## config.mk

```make
export PLATFORM = asap7
export DESIGN_NAME = pipeline_stall_ctrl
export DESIGN_NICKNAME = d
export VERILOG_FILES = /design/src/rtl/pipeline_stall_ctrl_pkg.sv /design/src/rtl/pipeline_stall_ctrl_fwd_select.sv /design/src/rtl/pipeline_stall_ctrl.sv
export SDC_FILE = /design/constraint.sdc
export NUM_CORES = 1
export LEC_CHECK = 0
export BUFFER_PORTS_ARGS = -buffer_cell BUFx3_ASAP7_75t_R
export CORE_ASPECT_RATIO = 0.6
export CORE_MARGIN = 1.2
export CORE_UTILIZATION = 30
export CORNER = WC
export CTS_BUF_LIST = BUFx4_ASAP7_75t_R
export DETAILED_ROUTE_END_ITERATION = 8
export SLEW_MARGIN = 20
export SYNTH_ARGS = -nofsm -noshare
export SYNTH_HDL_FRONTEND = slang
export SYNTH_SLANG_ARGS = --single-unit
```

## constraint.sdc

```tcl
# times in ps, capacitances in fF
create_clock -name clk -period 510 [get_ports clk]
set_input_delay 25.5 -clock clk [delete_from_list [all_inputs] [get_ports clk]]
set_output_delay 25.5 -clock clk [all_outputs]
set_load 3 [all_outputs]
```

## src/rtl/pipeline_stall_ctrl_pkg.sv

```systemverilog
// Shared definitions for the pipeline stall controller: FSM state encodings,
// stage write-enable bit positions and the standard stage_we patterns.
package pipeline_stall_ctrl_pkg;

   typedef enum logic [2:0] {
      ST_RUN        = 3'd0,
      ST_LOAD_STALL = 3'd1,
      ST_MISS_I     = 3'd2,
      ST_MISS_D     = 3'd3,
      ST_MISS_BOTH  = 3'd4,
      ST_DMA        = 3'd5
   } state_t;

   // stage_we bit order is {PC, IF/ID, ID/EX, EX/M, M/WB}
   localparam int WE_PC   = 4;
   localparam int WE_IFID = 3;

   localparam logic [4:0] WE_ALL   = 5'b11111;
   localparam logic [4:0] WE_NONE  = 5'b00000;
   localparam logic [4:0] WE_IMISS = 5'b00111;
   localparam logic [4:0] WE_LOAD  = 5'b00011;

   function automatic int sel_width(input int n_stages);
      return $clog2(n_stages + 1);
   endfunction

endpackage

```

## src/rtl/pipeline_stall_ctrl_fwd_select.sv

```systemverilog
// Forwarding match for one ID source operand: picks the youngest writing stage
// whose destination equals the source, and flags a match in EX for load-use.
module fwd_select
   import pipeline_stall_ctrl_pkg::*;
#(
   parameter int REG_AW   = 2,
   parameter int FWD_N    = 3,
   parameter int ZERO_REG = 0,
   parameter int SEL_W    = sel_width(FWD_N)
) (
   input  logic [REG_AW-1:0]       src,
   input  logic                    use_src,
   input  logic [FWD_N*REG_AW-1:0] dest_flat,
   input  logic [FWD_N-1:0]        regwrite_vec,
   output logic [SEL_W-1:0]        sel,
   output logic                    hit_ex
);

   logic             src_ok;
   logic [FWD_N-1:0] match;

   assign src_ok = (ZERO_REG == 0) || (|src);

   generate
      for (genvar gi = 0; gi < FWD_N; gi++) begin : g_match
         assign match[gi] = use_src & src_ok & regwrite_vec[gi] &
                            (dest_flat[gi*REG_AW +: REG_AW] == src);
      end
   endgenerate

   // Scan oldest to youngest so the youngest matching stage wins.
   always_comb begin
      sel = '0;
      for (int k = FWD_N - 1; k >= 0; k--) begin
         if (match[k]) sel = SEL_W'(k + 1);
      end
   end

   assign hit_ex = match[0];

endmodule

```

## src/rtl/pipeline_stall_ctrl.sv

```systemverilog
// Pipeline hazard/stall controller: operand forwarding, load-use stalls,
// I/D cache miss freezing and DMA bus arbitration.
module pipeline_stall_ctrl
   import pipeline_stall_ctrl_pkg::*;
#(
   parameter int REG_AW   = 2,
   parameter int FWD_N    = 3,
   parameter int LOAD_LAT = 1,
   parameter int ZERO_REG = 0
) (
   input  logic                         clk,
   input  logic                         reset,
   input  logic [REG_AW-1:0]            rs,
   input  logic [REG_AW-1:0]            rt,
   input  logic                         use_rs,
   input  logic                         use_rt,
   input  logic                         halt_id,
   input  logic [FWD_N*REG_AW-1:0]      dest_flat,
   input  logic [FWD_N-1:0]             regwrite_vec,
   input  logic                         load_ex,
   input  logic                         i_hit,
   input  logic                         d_hit,
   input  logic                         i_ready,
   input  logic                         d_ready,
   input  logic                         br,
   output logic                         bg,
   output logic [4:0]                   stage_we,
   output logic                         flush_ex,
   output logic                         both_access,
   output logic [$clog2(FWD_N+1)-1:0]   fwd_a,
   output logic [$clog2(FWD_N+1)-1:0]   fwd_b
);

   localparam int SEL_W = sel_width(FWD_N);

   state_t     state_reg, state_next;
   logic [2:0] cnt_reg, cnt_next;
   logic       i_flag_reg, i_flag_next;
   logic       d_flag_reg, d_flag_next;

   logic [SEL_W-1:0] sel_a, sel_b;
   logic             ex_a, ex_b;
   logic             load_use, i_miss, d_miss, i_seen, d_seen;

   fwd_select #(.REG_AW(REG_AW), .FWD_N(FWD_N), .ZERO_REG(ZERO_REG), .SEL_W(SEL_W)) u_fwd_a (
      .src(rs), .use_src(use_rs), .dest_flat(dest_flat), .regwrite_vec(regwrite_vec),
      .sel(sel_a), .hit_ex(ex_a)
   );

   fwd_select #(.REG_AW(REG_AW), .FWD_N(FWD_N), .ZERO_REG(ZERO_REG), .SEL_W(SEL_W)) u_fwd_b (
      .src(rt), .use_src(use_rt), .dest_flat(dest_flat), .regwrite_vec(regwrite_vec),
      .sel(sel_b), .hit_ex(ex_b)
   );

   assign load_use = load_ex & (ex_a | ex_b);
   assign i_miss   = ~i_hit;
   assign d_miss   = ~d_hit;
   assign i_seen   = i_flag_reg | i_ready;
   assign d_seen   = d_flag_reg | d_ready;
   assign fwd_a    = reset ? '0 : sel_a;
   assign fwd_b    = reset ? '0 : sel_b;

   always_ff @(posedge clk) begin
      if (reset) begin
         state_reg  <= ST_RUN;
         cnt_reg    <= '0;
         i_flag_reg <= 1'b0;
         d_flag_reg <= 1'b0;
      end else begin
         state_reg  <= state_next;
         cnt_reg    <= cnt_next;
         i_flag_reg <= i_flag_next;
         d_flag_reg <= d_flag_next;
      end
   end

   always_comb begin
      state_next  = state_reg;
      cnt_next    = cnt_reg;
      i_flag_next = i_flag_reg;
      d_flag_next = d_flag_reg;
      case (state_reg)
         ST_RUN: begin
            if (d_miss) begin
               state_next  = i_miss ? ST_MISS_BOTH : ST_MISS_D;
               i_flag_next = 1'b0;
               d_flag_next = 1'b0;
            end else if (i_miss) begin
               state_next = ST_MISS_I;
            end else if (load_use) begin
               // The RUN cycle is the first stall cycle; LOAD_STALL covers the rest.
               if (LOAD_LAT > 1) begin
                  state_next = ST_LOAD_STALL;
                  cnt_next   = 3'(LOAD_LAT - 1);
               end
            end else if (br) begin
               state_next = ST_DMA;
            end
         end
         ST_LOAD_STALL: begin
            if (cnt_reg <= 3'd1) state_next = ST_RUN;
            else                 cnt_next   = cnt_reg - 3'd1;
         end
         ST_MISS_I: begin
            if (d_miss) begin
               state_next  = ST_MISS_BOTH;
               i_flag_next = i_ready;
               d_flag_next = 1'b0;
            end else if (i_ready) begin
               state_next = ST_RUN;
            end
         end
         ST_MISS_D: begin
            if (i_miss) begin
               state_next  = ST_MISS_BOTH;
               i_flag_next = 1'b0;
               d_flag_next = d_ready;
            end else if (d_ready) begin
               state_next = ST_RUN;
            end
         end
         ST_MISS_BOTH: begin
            if (i_seen & d_seen) begin
               state_next  = ST_RUN;
               i_flag_next = 1'b0;
               d_flag_next = 1'b0;
            end else begin
               i_flag_next = i_seen;
               d_flag_next = d_seen;
            end
         end
         ST_DMA: begin
            if (!br) state_next = ST_RUN;
         end
         default: state_next = ST_RUN;
      endcase
   end

   always_comb begin
      stage_we    = WE_ALL;
      flush_ex    = 1'b0;
      both_access = 1'b0;
      bg          = 1'b0;
      case (state_reg)
         ST_RUN: begin
            if (d_miss) begin
               stage_we    = WE_NONE;
               both_access = i_miss;
            end else if (i_miss) begin
               stage_we = WE_IMISS;
               flush_ex = 1'b1;
            end else if (load_use) begin
               stage_we = WE_LOAD;
               flush_ex = 1'b1;
            end
         end
         ST_LOAD_STALL: begin
            stage_we = WE_LOAD;
            flush_ex = 1'b1;
         end
         ST_MISS_I: begin
            if (d_miss) begin
               stage_we    = WE_NONE;
               flush_ex    = 1'b1;
               both_access = 1'b1;
            end else if (!i_ready) begin
               stage_we = WE_IMISS;
               flush_ex = 1'b1;
            end
         end
         ST_MISS_D: begin
            if (i_miss) begin
               stage_we    = WE_NONE;
               both_access = 1'b1;
            end else if (!d_ready) begin
               stage_we = WE_NONE;
            end
         end
         ST_MISS_BOTH: begin
            both_access = 1'b1;
            if (!(i_seen & d_seen)) stage_we = WE_NONE;
         end
         ST_DMA: begin
            bg = 1'b1;
            if (i_miss | d_miss) stage_we = WE_NONE;
         end
         default: stage_we = WE_ALL;
      endcase
      if (halt_id) begin
         stage_we[WE_PC]   = 1'b0;
         stage_we[WE_IFID] = 1'b0;
      end
      // Reset overrides everything so an in-flight miss or DMA grant drops at once.
      if (reset) begin
         stage_we    = WE_ALL;
         flush_ex    = 1'b0;
         both_access = 1'b0;
         bg          = 1'b0;
      end
   end

endmodule

```

# Word level (Yosys, flattened, before mapping)
# Index checks and enable logic that the tools add are counted.
[totals] ram_bits=0 rom_bits=0 latchBits=0 in_bits=24 mem_count=0 wordCells=112 regBits=8
[classes] div_mod_pow=0 n_eq_ne=22 n_mul=0 n_reduce_logical=8 order_cmp=1 bitwise_logic=21 add_sub_neg=1 mux=55 shift=0
[ops] cell="5-bit two-way mux" n=10
[ops] cell="3-bit two-way mux" n=12
[ops] cell="5-bit one-hot mux with 6 select lines" n=1
[ops] cell="1-bit two-way mux" n=18
[ops] cell="2-bit two-way mux" n=9
[ops] cell="3-bit one-hot mux with 6 select lines" n=1
[ops] cell="1-bit bitwise AND" n=14
[ops] cell="2-bit inequality test, second input constant" n=7
[ops] cell="2-bit equality test" n=6
[ops] cell="4-bit inequality test, second input constant" n=2
[ops] cell="1-bit one-hot mux with 4 select lines" n=2
[ops] cell="7-bit AND reduction" n=1
[ops] cell="3-bit by 2-bit equality test with 1-bit output, second input constant" n=2
[ops] cell="3-bit equality test, second input constant" n=2
[ops] cell="3-bit inequality test, second input constant" n=2
[ops] cell="1-bit one-hot mux with 3 select lines" n=2
[ops] cell="1-bit bitwise OR" n=4
[ops] cell="4-bit AND reduction" n=1
[ops] cell="4-bit nonzero test" n=1
[ops] cell="3-bit by 1-bit equality test with 1-bit output, second input constant" n=1
[ops] cell="3-bit by 1-bit <= comparator with 1-bit output, second input constant" n=1
[ops] cell="3-bit zero test" n=1
[ops] cell="1-bit NOT" n=3
[ops] cell="3-bit AND reduction" n=1
[ops] cell="4 further kinds" n=4

# Depth between registers and ports, before layout
# Gate-level depths: netlist of run 1.
[logic_depth] ltp_word=10 depth_mapped=8 depth_no_buf=6

# Modules after synthesis
# From an unflattened synthesis of run 1, not the netlist that was laid out.
[unflattened] cells_unflattened=138 area_unflattened_um2=15.951
[by_module_without_submodules] mod="pipeline_stall_ctrl" seq_area_each_um2=2.333 instances=1 area_each_um2=12.014 cells_each=108
[by_module_without_submodules] mod="fwd_select" seq_area_each_um2=0.000 instances=2 area_each_um2=1.968 cells_each=15

# Worst setup path after synthesis of run 1
# Ideal clock, no wire load.
[synth_timing] path_kind="register to output" from="reg state_reg[1]" to="out stage_we[1]" stages_incl_launch_ff=8 slack_ps=75.3 n_path_buf=2 t_arrival_ps=409.2 cell_sequence="DFFHQNx1 > BUFx2 > AND2x2 > AOI221x1 > AO21x1 > OR3x1 > OR3x1 > BUFx2"
[synth_via] elab_chain_cells=3 elab_cells_between_ends=8 classes_between="5 x eq/ne; 2 x mux; 1 x reduce/logical"
[synth_lines] item="start, declared" line_no="pipeline_stall_ctrl.sv:36" text="state_t state_reg, state_next;"
[synth_lines] item="start signal, assigned" line_no="pipeline_stall_ctrl.sv:70" text="state_reg <= state_next;"
[synth_lines] item="3-bit equality test, or another cell as far along" line_no="pipeline_stall_ctrl.sv:144" text="case (state_reg)"
[synth_lines] item="5-bit one-hot mux with 6 select lines *" line_no="pipeline_stall_ctrl.sv:144"
[synth_lines] item="5-bit two-way mux *" line_no="pipeline_stall_ctrl.sv:194" text="if (reset) begin"
[synth_lines] item="end, declared" line_no="pipeline_stall_ctrl.sv:27" text="output logic [4:0] stage_we,"
# Mark *: on every way between the ends. The rest lies on a longest branch, timed or not.

# Worst setup path in the final report of run 1
[layout_timing] from="reg state_reg[1]" to="out stage_we[3]"
[layout_via] elab_chain_cells=4 elab_cells_between_ends=9 classes_between="5 x eq/ne; 3 x mux; 1 x reduce/logical"
[layout_lines] item="3-bit equality test, or another cell as far along" line_no="pipeline_stall_ctrl.sv:144"
[layout_lines] item="5-bit one-hot mux with 6 select lines *" line_no="pipeline_stall_ctrl.sv:144"
[layout_lines] item="2-bit two-way mux *" line_no="pipeline_stall_ctrl.sv:189" text="if (halt_id) begin"
[layout_lines] item="5-bit two-way mux *" line_no="pipeline_stall_ctrl.sv:194"
# Marks and branches as above.

==> impl_metrics.toml, run 1 <==
[run_status]
status = "finished, final reports clean"

[power]
leakage_nw = 249.5
vdd_drop_max_v = 0.001311
powerDensity_nw_per_um2 = 4355
total_power_mw = 0.08552

[synthesis]
ys_seq_elements = 8
synth_top_area_share_pct = 14.65
synth_area_leader_cell = "DFFHQNx1"
synth_most_common_cell = "INVx1"
yosysWarnings = 1
synth-seq-area-share_pct = 14.65
yosysUniqueCellTypes = 27
synth.avg_cell_area_um2 = 0.1098
synth_area_um2 = 15.92
async_flop_share_pct = 0
synthesis.nets = 169
netlist_instances = 145
synth_flop_cell = "DFFHQNx1"
synthTopCellsByCount = "INVx1 (13), BUFx2 (12), NAND2x1 (12)"
synth_area_leaders = "DFFHQNx1 (15%), XNOR2x2 (9.1%), OA211x2 (8.1%)"

[sta]
period_needed_ps = 483.8
holdWs_ps = 11.23
tightest_slew_ps = 115.1
finalCritPeriodShare_pct = 94.87
setup_viol = 0
hold_viol_final = 0
grt_setup_unrepaired = "false"
finalSetupTns_ps = 0
finClkSkew_ps = 1.706
final-max-slew-violation-count = 0
fmax_ghz = 2.067
relSlewSlack_pct = 64.03

[setup_path]
critical_path_arrival_ps = 458
slowest_delay_ps = 132
crit_fanout = 15
crit_top_cell = "AND2x2"
crit_family = "simple AND/OR/NAND/NOR gates"
crit_path_start_kind = "flop"
cp_slowest_cell = "DFFHQNx2"
worstPathRequired_ps = 485
cp-end-kind = "output pin"
critPathBufInv = 1
path_cells = "AND2x2, AND3x1, AND2x2, AO221x1, AO21x1, BUFx3"
crit_type = "reg -> out"

[global_route]
grt_pass1_vias = 1379
grt_pass1_wl_um = 605
grt_max_degree = 16
grt_overflow = 0
grt_usage_pct = 4.803

[floorplanning]
initial_utilization_pct = 31.56
dieArea_um2 = 94.93
core_area_um2 = 50.45
die_w_um = 11.80
die_h_um = 8.042
boundaryPins = 36
rows = 20

[drt]
drc = 0
viasPerCell = 6.780
vias = 1451
avgRoutedWirePerCell_um = 1.748
drt_iter0_drc = 36
ant_nets = 0
firstDrtPassIters = 4
totalWireLength_um = 374

[layout]
nets = 200
final_area_um2 = 19.64
utilization_pct = 38.93
drive_above_1_share_pct = 51.15
syn2layout_area_growth_pct = 23.35
regArea_um2 = 2.347
multi_input_area_um2 = 11.72
antenna_cells = 0
fill_cells = 244

[min_path]
hp-class = "in -> reg"

[place]
place_area_um2 = 19.30
globalplace.congestion = 0.6249
port_buffers = 35
hpwl_um = 316

[clock_network]
clockRootBuffer = "BUFx4"
numCtsBuffers = 3
cts_setup_buffers = 0
insertion_delay_ps = 65
tritoncts = "built"
cts_sinks = 8
clk_pin_slew_ps = 19
cts_buffer_depth = 2
cts_max_level = 1

[run]
drv_cap = 0
[area by class of cell]
cell class | count | area share [%]
flip-flops and latches | 8 | 11.95
multi-input cells | 109 | 59.69
clock buffers | 3 | 1.559
repair buffers | 39 | 17.15
well taps | 40 | 5.939
inverters | 15 | 3.712
[worst register-to-register path, delay by kind of cell, from the launching register on]
kind	cells	stage delay, ps
AOI/OAI and AO/OA	3	137
buffers and inverters	1	56
DFF	1	90
and+or+nand+nor	3	144
[cell families after synthesis]
group / synth area share, %
xor gates and xnor gates: 14.10
buffers and inverters: 11.72
and+or+nand+nor: 31.50
AOI/OAI and AO/OA: 28.02
DFF: 14.65
[power breakdown]
part,switching (mW),internal [mW]
Clock,0.00446,0.00821
Sequential,0.00219,0.0179
Combinational,0.0251,0.0274
Total,0.0318,0.0535
[final timing paths]
| kind | end | slack, ps | cells after the start | start |
|---|---|---|---|---|
| worst max register to register | state_reg[0]$_SDFFE_PP0P_ | 78 | 7 | state_reg[2]$_SDFFE_PP0P_ |
| worst min register to register | cnt_reg[2]$_SDFFE_PP0P_ | 89 | 2 | cnt_reg[2]$_SDFFE_PP0P_ |
| worst min-delay path | cnt_reg[2]$_SDFFE_PP0P_ | 11 | 3 | reset |
| worst max-delay path | stage_we[3] | 26 | 6 | state_reg[1]$_SDFFE_PP0P_ |
[per-stage QoR]
step                std cells  worst slack (ps)
floorplan                 145             75.26
global placement          211             62.30
detailed placement        211             69.15
CTS                       214             3.197
global route              214             12.02
finish                    214             26.17
[cells in the final DEF, fill, tap and decap left out, types with 2 or more instances in the layout]
| cell | instances |
|---|---|
| BUFx2 | 3 |
| AND4x1 | 4 |
| INVx1 | 13 |
| NAND2x1 | 12 |
| AO221x1 | 2 |
| OR3x1 | 8 |
| XNOR2x2 | 9 |
| BUFx4 | 3 |
| AND3x1 | 9 |
| AND4x2 | 2 |
| OR5x1 | 2 |
| AOI21x1 | 4 |
| XOR2x2 | 5 |
| NOR2x1 | 8 |
| AND2x2 | 9 |
| BUFx3 | 36 |
| OA211x2 | 11 |
| OA21x2 | 7 |
| DFFHQNx1 | 7 |
| AO21x1 | 11 |
[routing by layer]
layer	part of all wire, %	GRT usage [%]	vias to the layer above	wire length [um]
M1	-	-	564	-
M6	0	0	0	0
M3	40	8.013	132	151
M2	40	11.54	721	149
M7	0	0	-	0
M4	12	1.701	34	46
M5	7.2	2.476	0	27
[timing repair]
item                       CTS  global route
hold buffers                 0             0
gates resized for setup      0             2
hold endpoints to repair     0             0
setup endpoints to repair    0             4
Note: power is estimated with default switching activity, not from simulation.
==> run 2, diff against run 1 <==
BUFFER_PORTS_ARGS = -buffer_cell BUFx4_ASAP7_75t_R   (was -buffer_cell BUFx3_ASAP7_75t_R)
REMOVE_ABC_BUFFERS = 1   (was unset)
==> run 2 against run 1 <==
  * Clock skew rose by 0.51 ps
  * Worst setup slack got worse by 15 ps
  * Sequential power is essentially flat
  * Via count fell by 1.4%
  * Critical path depth unchanged
  * Total power rose by 1.3%
  * Largest cell class unchanged
  * Highest routed layer unchanged
  * Sequential share of layout area shrank 0.28 points
  * Core utilization is 0.92 points higher
  * Worst hold slack better by 5.9 ps
  * Register-to-register slack better by 14 ps
  * Combinational power grew 2%
  * First-iteration DRC count grew 42%
==> impl_metrics.toml, run 2 (synthesized netlist as in run 1, its figures left out) <==
[place]
globalplace.congestion = 0.5662
port_buffers = 35
place_area_um2 = 19.76
dpl.cell_count = 210
hpwl_um = 328.8

[global_route]
grt_pass1_vias = 1384
grt_max_degree = 16
grt_pass1_wl_um = 638
grt_overflow = 0
grt_usage_pct = 5.135

[setup_path]
cp_slowest_cell = "DFFHQNx2"
cp-end-kind = "output pin"
crit_top_cell = "AND2x2"
crit_fanout = 15
critical_path_arrival_ps = 473
crit_path_start_kind = "flop"
crit_type = "reg -> out"
slowest_delay_ps = 133
worstPathRequired_ps = 485
path_cells = "AND2x2, AND3x1, AND2x2, AO221x1, AO21x1, BUFx4"

[power]
power_frac_comb_pct = 61.8
power_frac_seq_pct = 23.4
pwr-share-clk_pct = 14.8
netSwitchingPower_mw = 0.03182
powerDensity_nw_per_um2 = 4309
p_sw_share_pct = 36.73
p_int_mw = 0.05456
leakage_nw = 259.9
vdd_drop_max_v = 0.001403

[run_status]
status = "finished, final reports clean"

[layout]
antenna_cells = 0
fill_cells = 244
multi_input_area_um2 = 11.72
regArea_um2 = 2.347
final_area_um2 = 20.11
final_cell_mix = "BUFx4 (38), INVx1 (13), NAND2x1 (12), AO21x1 (11), OA211x2 (11)"
stdcell_count = 213
nets = 199
final_common_cell = "BUFx4"
drive_above_1_share_pct = 50.87
syn2layout_area_growth_pct = 26.28

[drt]
drt-m2-wl_um = 160
dr_wl_m3_um = 162
totalWireLength_um = 394
avgRoutedWirePerCell_um = 1.850
wl_m4_um = 45
drc = 0
highest_layer = "M5"
vias = 1430
viasPerCell = 6.714
firstDrtPassIters = 3
drt_iter0_drc = 51
ant_nets = 0

[clock_network]
clk_pin_slew_ps = 19
clockRootBuffer = "BUFx4"
hold_buffers = 0
cts_buffer_depth = 2
numCtsBuffers = 3
cts_max_level = 1
insertion_delay_ps = 66
tritoncts = "built"
cts_sinks = 8

[sta]
hold_viol_final = 0
setup_viol = 0
grt_setup_unrepaired = "false"
relSlewSlack_pct = 65.60
finalCritPeriodShare_pct = 97.74
period_needed_ps = 498.5
final-max-slew-violation-count = 0
finClkSkew_ps = 2.219
finalSetupTns_ps = 0
fmax_ghz = 2.006
tightest_slew_ps = 110.1

[floorplanning]
rows = 20
boundaryPins = 36
die_w_um = 11.80
initial_utilization_pct = 31.56
die_h_um = 8.042
dieArea_um2 = 94.93
core_area_um2 = 50.45

[run]
drv_cap = 0

[min_path]
hp-class = "in -> reg"
## run 2: critical path: cells and delay by family (launching register included)
kind	cells	cell delay, ps
buf+inv	1	46
flops	1	133
simple gates	3	147
compound gates	2	79
## run 2: worst paths after layout
| kind | cells after the start | slack [ps] | to | startpoint |
|---|---|---|---|---|
| max | 6 | 12 | stage_we[3] | state_reg[1]$_SDFFE_PP0P_ |
| min | 3 | 17 | cnt_reg[2]$_SDFFE_PP0P_ | reset |
| max reg2reg | 6 | 92 | state_reg[0]$_SDFFE_PP0P_ | state_reg[1]$_SDFFE_PP0P_ |
| min reg2reg | 2 | 89 | cnt_reg[2]$_SDFFE_PP0P_ | cnt_reg[2]$_SDFFE_PP0P_ |
## run 2: cell type report
| class | instances | share of cell area (%) |
|---|---|---|
| Tap cell | 40 | 5.801 |
| Inverter | 15 | 3.626 |
| Multi-Input combinational cell | 109 | 58.30 |
| Sequential cell | 8 | 11.68 |
| Clock buffer | 3 | 1.523 |
| Timing Repair Buffer | 38 | 19.07 |
## run 2: power by group through the flow
stage | clock (mW) | combinational (mW) | sequential (mW)
floorplan | 0 | 0.0350 | 0.0226
global placement | 0 | 0.0530 | 0.0204
detailed placement | 0 | 0.0531 | 0.0205
CTS | 0.0131 | 0.0533 | 0.0201
global route | 0.0138 | 0.0560 | 0.0204
finish | 0.0128 | 0.0536 | 0.0202
## run 2: repair_timing
| item | 4_1_cts | 5_1_grt |
|---|---|---|
| pin swaps | 0 | 0 |
| setup endpoints to repair | 4 | 4 |
| endpoints found under the hold margin | 0 | 0 |
| gates resized for setup | 1 | 1 |
| setup buffers | 0 | 0 |
## run 2: through the flow
stage | total power [mW] | hold slack [ps] | util, % | setup WS (ps)
floorplan | 0.05752 | 36.25 | - | 51.05
global placement | 0.07345 | 87.93 | 39.16 | 74.77
detailed placement | 0.07358 | 87.76 | 39.16 | 71.98
CTS | 0.08654 | 16.70 | 39.80 | 15.67
global route | 0.09017 | 18.71 | 39.86 | 0.5604
finish | 0.08664 | 17.17 | 39.86 | 11.52
## run 2: routing by layer
metal	track usage (%)	up-vias
M1	-	562
M2	12.56	720
M3	8.336	120
M4	2.425	28
M5	2.085	0
M6	0	0
M7	0	-
==> run 3, diff against run 2 <==
ABC_AREA = 1   (was unset)
SETUP_SLACK_MARGIN = 2.0   (was unset)
==> run 3 against run 2 <==
  * Global-route usage shrank 0.49 points
  * Via count shrank 7.0%
  * Clock skew down 0.12 ps
  * Largest power group unchanged
  * First-iteration DRC count fell by 33%
  * Clock power grew 5%
  * Core utilization shrank 0.86 points
  * Total power grew 13%
  * Flip-flop and latch count did not move
  * Fmax grew 2.1%
  * Critical endpoint unchanged
  * Non-clock buffer count down 1
  * Routed wire length decreased by 6.9%
  * Worst setup slack gained 10 ps
==> impl_metrics.toml, run 3 <==
[clock_network]
cts_max_level = 1
numCtsBuffers = 3
tritoncts = "built"
clk_pin_slew_ps = 20
cts_sinks = 8
clockRootBuffer = "BUFx4"
cts_setup_buffers = 0
cts_buffer_depth = 2
insertion_delay_ps = 67

[layout]
syn2layout_area_growth_pct = 24.77
final_common_cell = "BUFx4"
final_cell_mix = "BUFx4 (38), NAND2x1 (22), NOR2x1 (15), INVx1 (15), AND2x2 (9)"
drive_above_1_share_pct = 43.72
antenna_cells = 0
fill_cells = 294
nets = 209

[synthesis]
synth_flop_cell = "DFFHQNx1"
synthSimpleGateAreaFrac_pct = 45.19
ys_seq_elements = 8
synth_top_area_share_pct = 13.62
synth_area_leader_cell = "DFFHQNx1"
synthXorXnorAreaFrac_pct = 11.23
synthAdderAreaFrac_pct = 0
async_flop_share_pct = 0
synth-seq-area-share_pct = 13.62
synthTopCellsByCount = "NAND2x1 (22), INVx1 (15), NOR2x1 (15)"
synth_comb_area_leader = "simple AND/OR/NAND/NOR gates"
synth_area_leaders = "DFFHQNx1 (14%), NAND2x1 (11%), NOR2x1 (7.7%)"
synth_most_common_cell = "NAND2x1"
synth.avg_cell_area_um2 = 0.1105
yosysWarnings = 1
yosysUniqueCellTypes = 28
synth-compound-area-share_pct = 18.21
netlist_instances = 155
synth_area_um2 = 17.13

[place]
port_buffers = 35
globalplace.congestion = 0.5541
hpwl_um = 320.8

[power]
pwr-share-clk_pct = 13.7
leakage_nw = 256.5
p_sw_share_pct = 43.16
power_frac_seq_pct = 23.7
p_int_mw = 0.05519
netSwitchingPower_mw = 0.04210
power_frac_comb_pct = 62.6
powerDensity_nw_per_um2 = 4564
vdd_drop_max_v = 0.001222

[sta]
finClkSkew_ps = 2.100
tightest_slew_ps = 125.2
grt_setup_unrepaired = "false"
fmax_ghz = 2.049
finalCritPeriodShare_pct = 95.70
holdWs_ps = 13.80
relSlewSlack_pct = 60.88
hold_viol_final = 0
finalSetupTns_ps = 0
setup_viol = 0
final-max-slew-violation-count = 0
period_needed_ps = 488.1

[drt]
avgRoutedWirePerCell_um = 1.631
drt-m2-wl_um = 186
viasPerCell = 5.911
vias = 1330
firstDrtPassIters = 2
highest_layer = "M5"
ant_nets = 0
dr_wl_m3_um = 118
drc = 0
totalWireLength_um = 367
drt_iter0_drc = 34
wl_m4_um = 31

[run]
drv_cap = 0

[global_route]
grt_usage_pct = 4.642
grt_pass1_vias = 1211
grt_pass1_wl_um = 582
grt_overflow = 0
grt_max_degree = 12

[setup_path]
crit_path_start_kind = "flop"
crit_type = "reg -> out"
critical_path_arrival_ps = 463
cp-end-kind = "output pin"
worstPathRequired_ps = 485
crit_fanout = 5

[floorplanning]
die_w_um = 12.16
die_h_um = 8.253
rows = 21
dieArea_um2 = 100.3
initial_utilization_pct = 31.26
core_area_um2 = 54.81
boundaryPins = 36

[run_status]
status = "finished, final reports clean"

[min_path]
hp-class = "in -> reg"
[run 3: cell types whose count changed in the layout (fill, tap and decap cells not counted), sizes merged, moves of 4 or more]
cell and delta:
OA21 -5, INV +5, OAI21 +5, AND4 -5, NOR3 +7, OA211 -7
AO21 -4, NAND3 +4, XNOR2 -4, OR3 -4, AND3 -4, NAND2 +15
NOR2 +8
[run 3: metal layers]
layer | GRT usage, % | vias to the layer above
M1 | - | 549
M2 | 12.92 | 694
M3 | 6.038 | 60
M4 | 1.697 | 27
M5 | 2.457 | 0
M6 | 0 | 0
M7 | 0 | -
[run 3: critical path, stage by stage, from the launching register on]
cell and delay, ps:
DFFHQNx2 121, NAND2x1 58, NOR2x1 35, AND2x2 44
INVx2 27, NOR2x1 25, NOR2x1 19, OAI21x1 17
BUFx4 49
[run 3: power by group through the flow]
stage	registers, mW	clock network [mW]	logic [mW]
6_report	0.0231	0.0134	0.0611
5_1_grt	0.0232	0.0145	0.0645
4_1_cts	0.0229	0.0136	0.0612
3_5_place_dp	0.0234	0	0.0610
3_3_place_gp	0.0234	0	0.0613
2_1_floorplan	0.0231	0	0.0456
[run 3: per-stage QoR]
step / util [%] / area (um^2) / setup WS, ps / std cells / power, mW
after floorplan: - / 16.11 / 134.5 / 143 / 0.06876
after global placement: 38.28 / 20.98 / 95.44 / 221 / 0.08469
after detailed placement: 38.28 / 20.98 / 88.79 / 221 / 0.08445
after CTS: 38.97 / 21.36 / 14.04 / 225 / 0.09775
after global routing: 39.00 / 21.37 / 2.653 / 225 / 0.1023
final: 39.00 / 21.37 / 21.94 / 225 / 0.09755
[run 3: cell type report]
cell class	instances	area, um^2	share of cell area, %
Timing Repair Buffer	37	3.718	17.39
Multi-Input combinational cell	115	12.79	59.82
Tap cell	42	1.225	5.730
Inverter	20	0.9914	4.638
Clock buffer	3	0.3062	1.432
Sequential cell	8	2.347	10.98
[run 3: final timing paths]
path,start,endpoint,slack (ps),cells after the start
max,state_reg[0]$_SDFFE_PP0P_,stage_we[3],22,8
min,reset,state_reg[2]$_SDFFE_PP0P_,14,3
max reg2reg,state_reg[1]$_SDFFE_PP0P_,state_reg[0]$_SDFFE_PP0P_,110,9
min reg2reg,cnt_reg[1]$_SDFFE_PP0P_,cnt_reg[1]$_SDFFE_PP0P_,111,2
[run 3: kinds of logic (layout without fill, tap and decap cells)]
kind of cell | after synthesis | count (layout)
AOI/OAI and AO/OA | 28 | 28
buffers and inverters | 32 | 60
and+or+nand+nor | 75 | 75
xor gates and xnor gates | 12 | 12
DFF | 8 | 8
[run 3: timing repair]
action,4_1_cts,5_1_grt
gates resized for setup,0,1
endpoints found under the setup margin,0,2
endpoints found under the hold margin,3,0
hold buffers,1,0
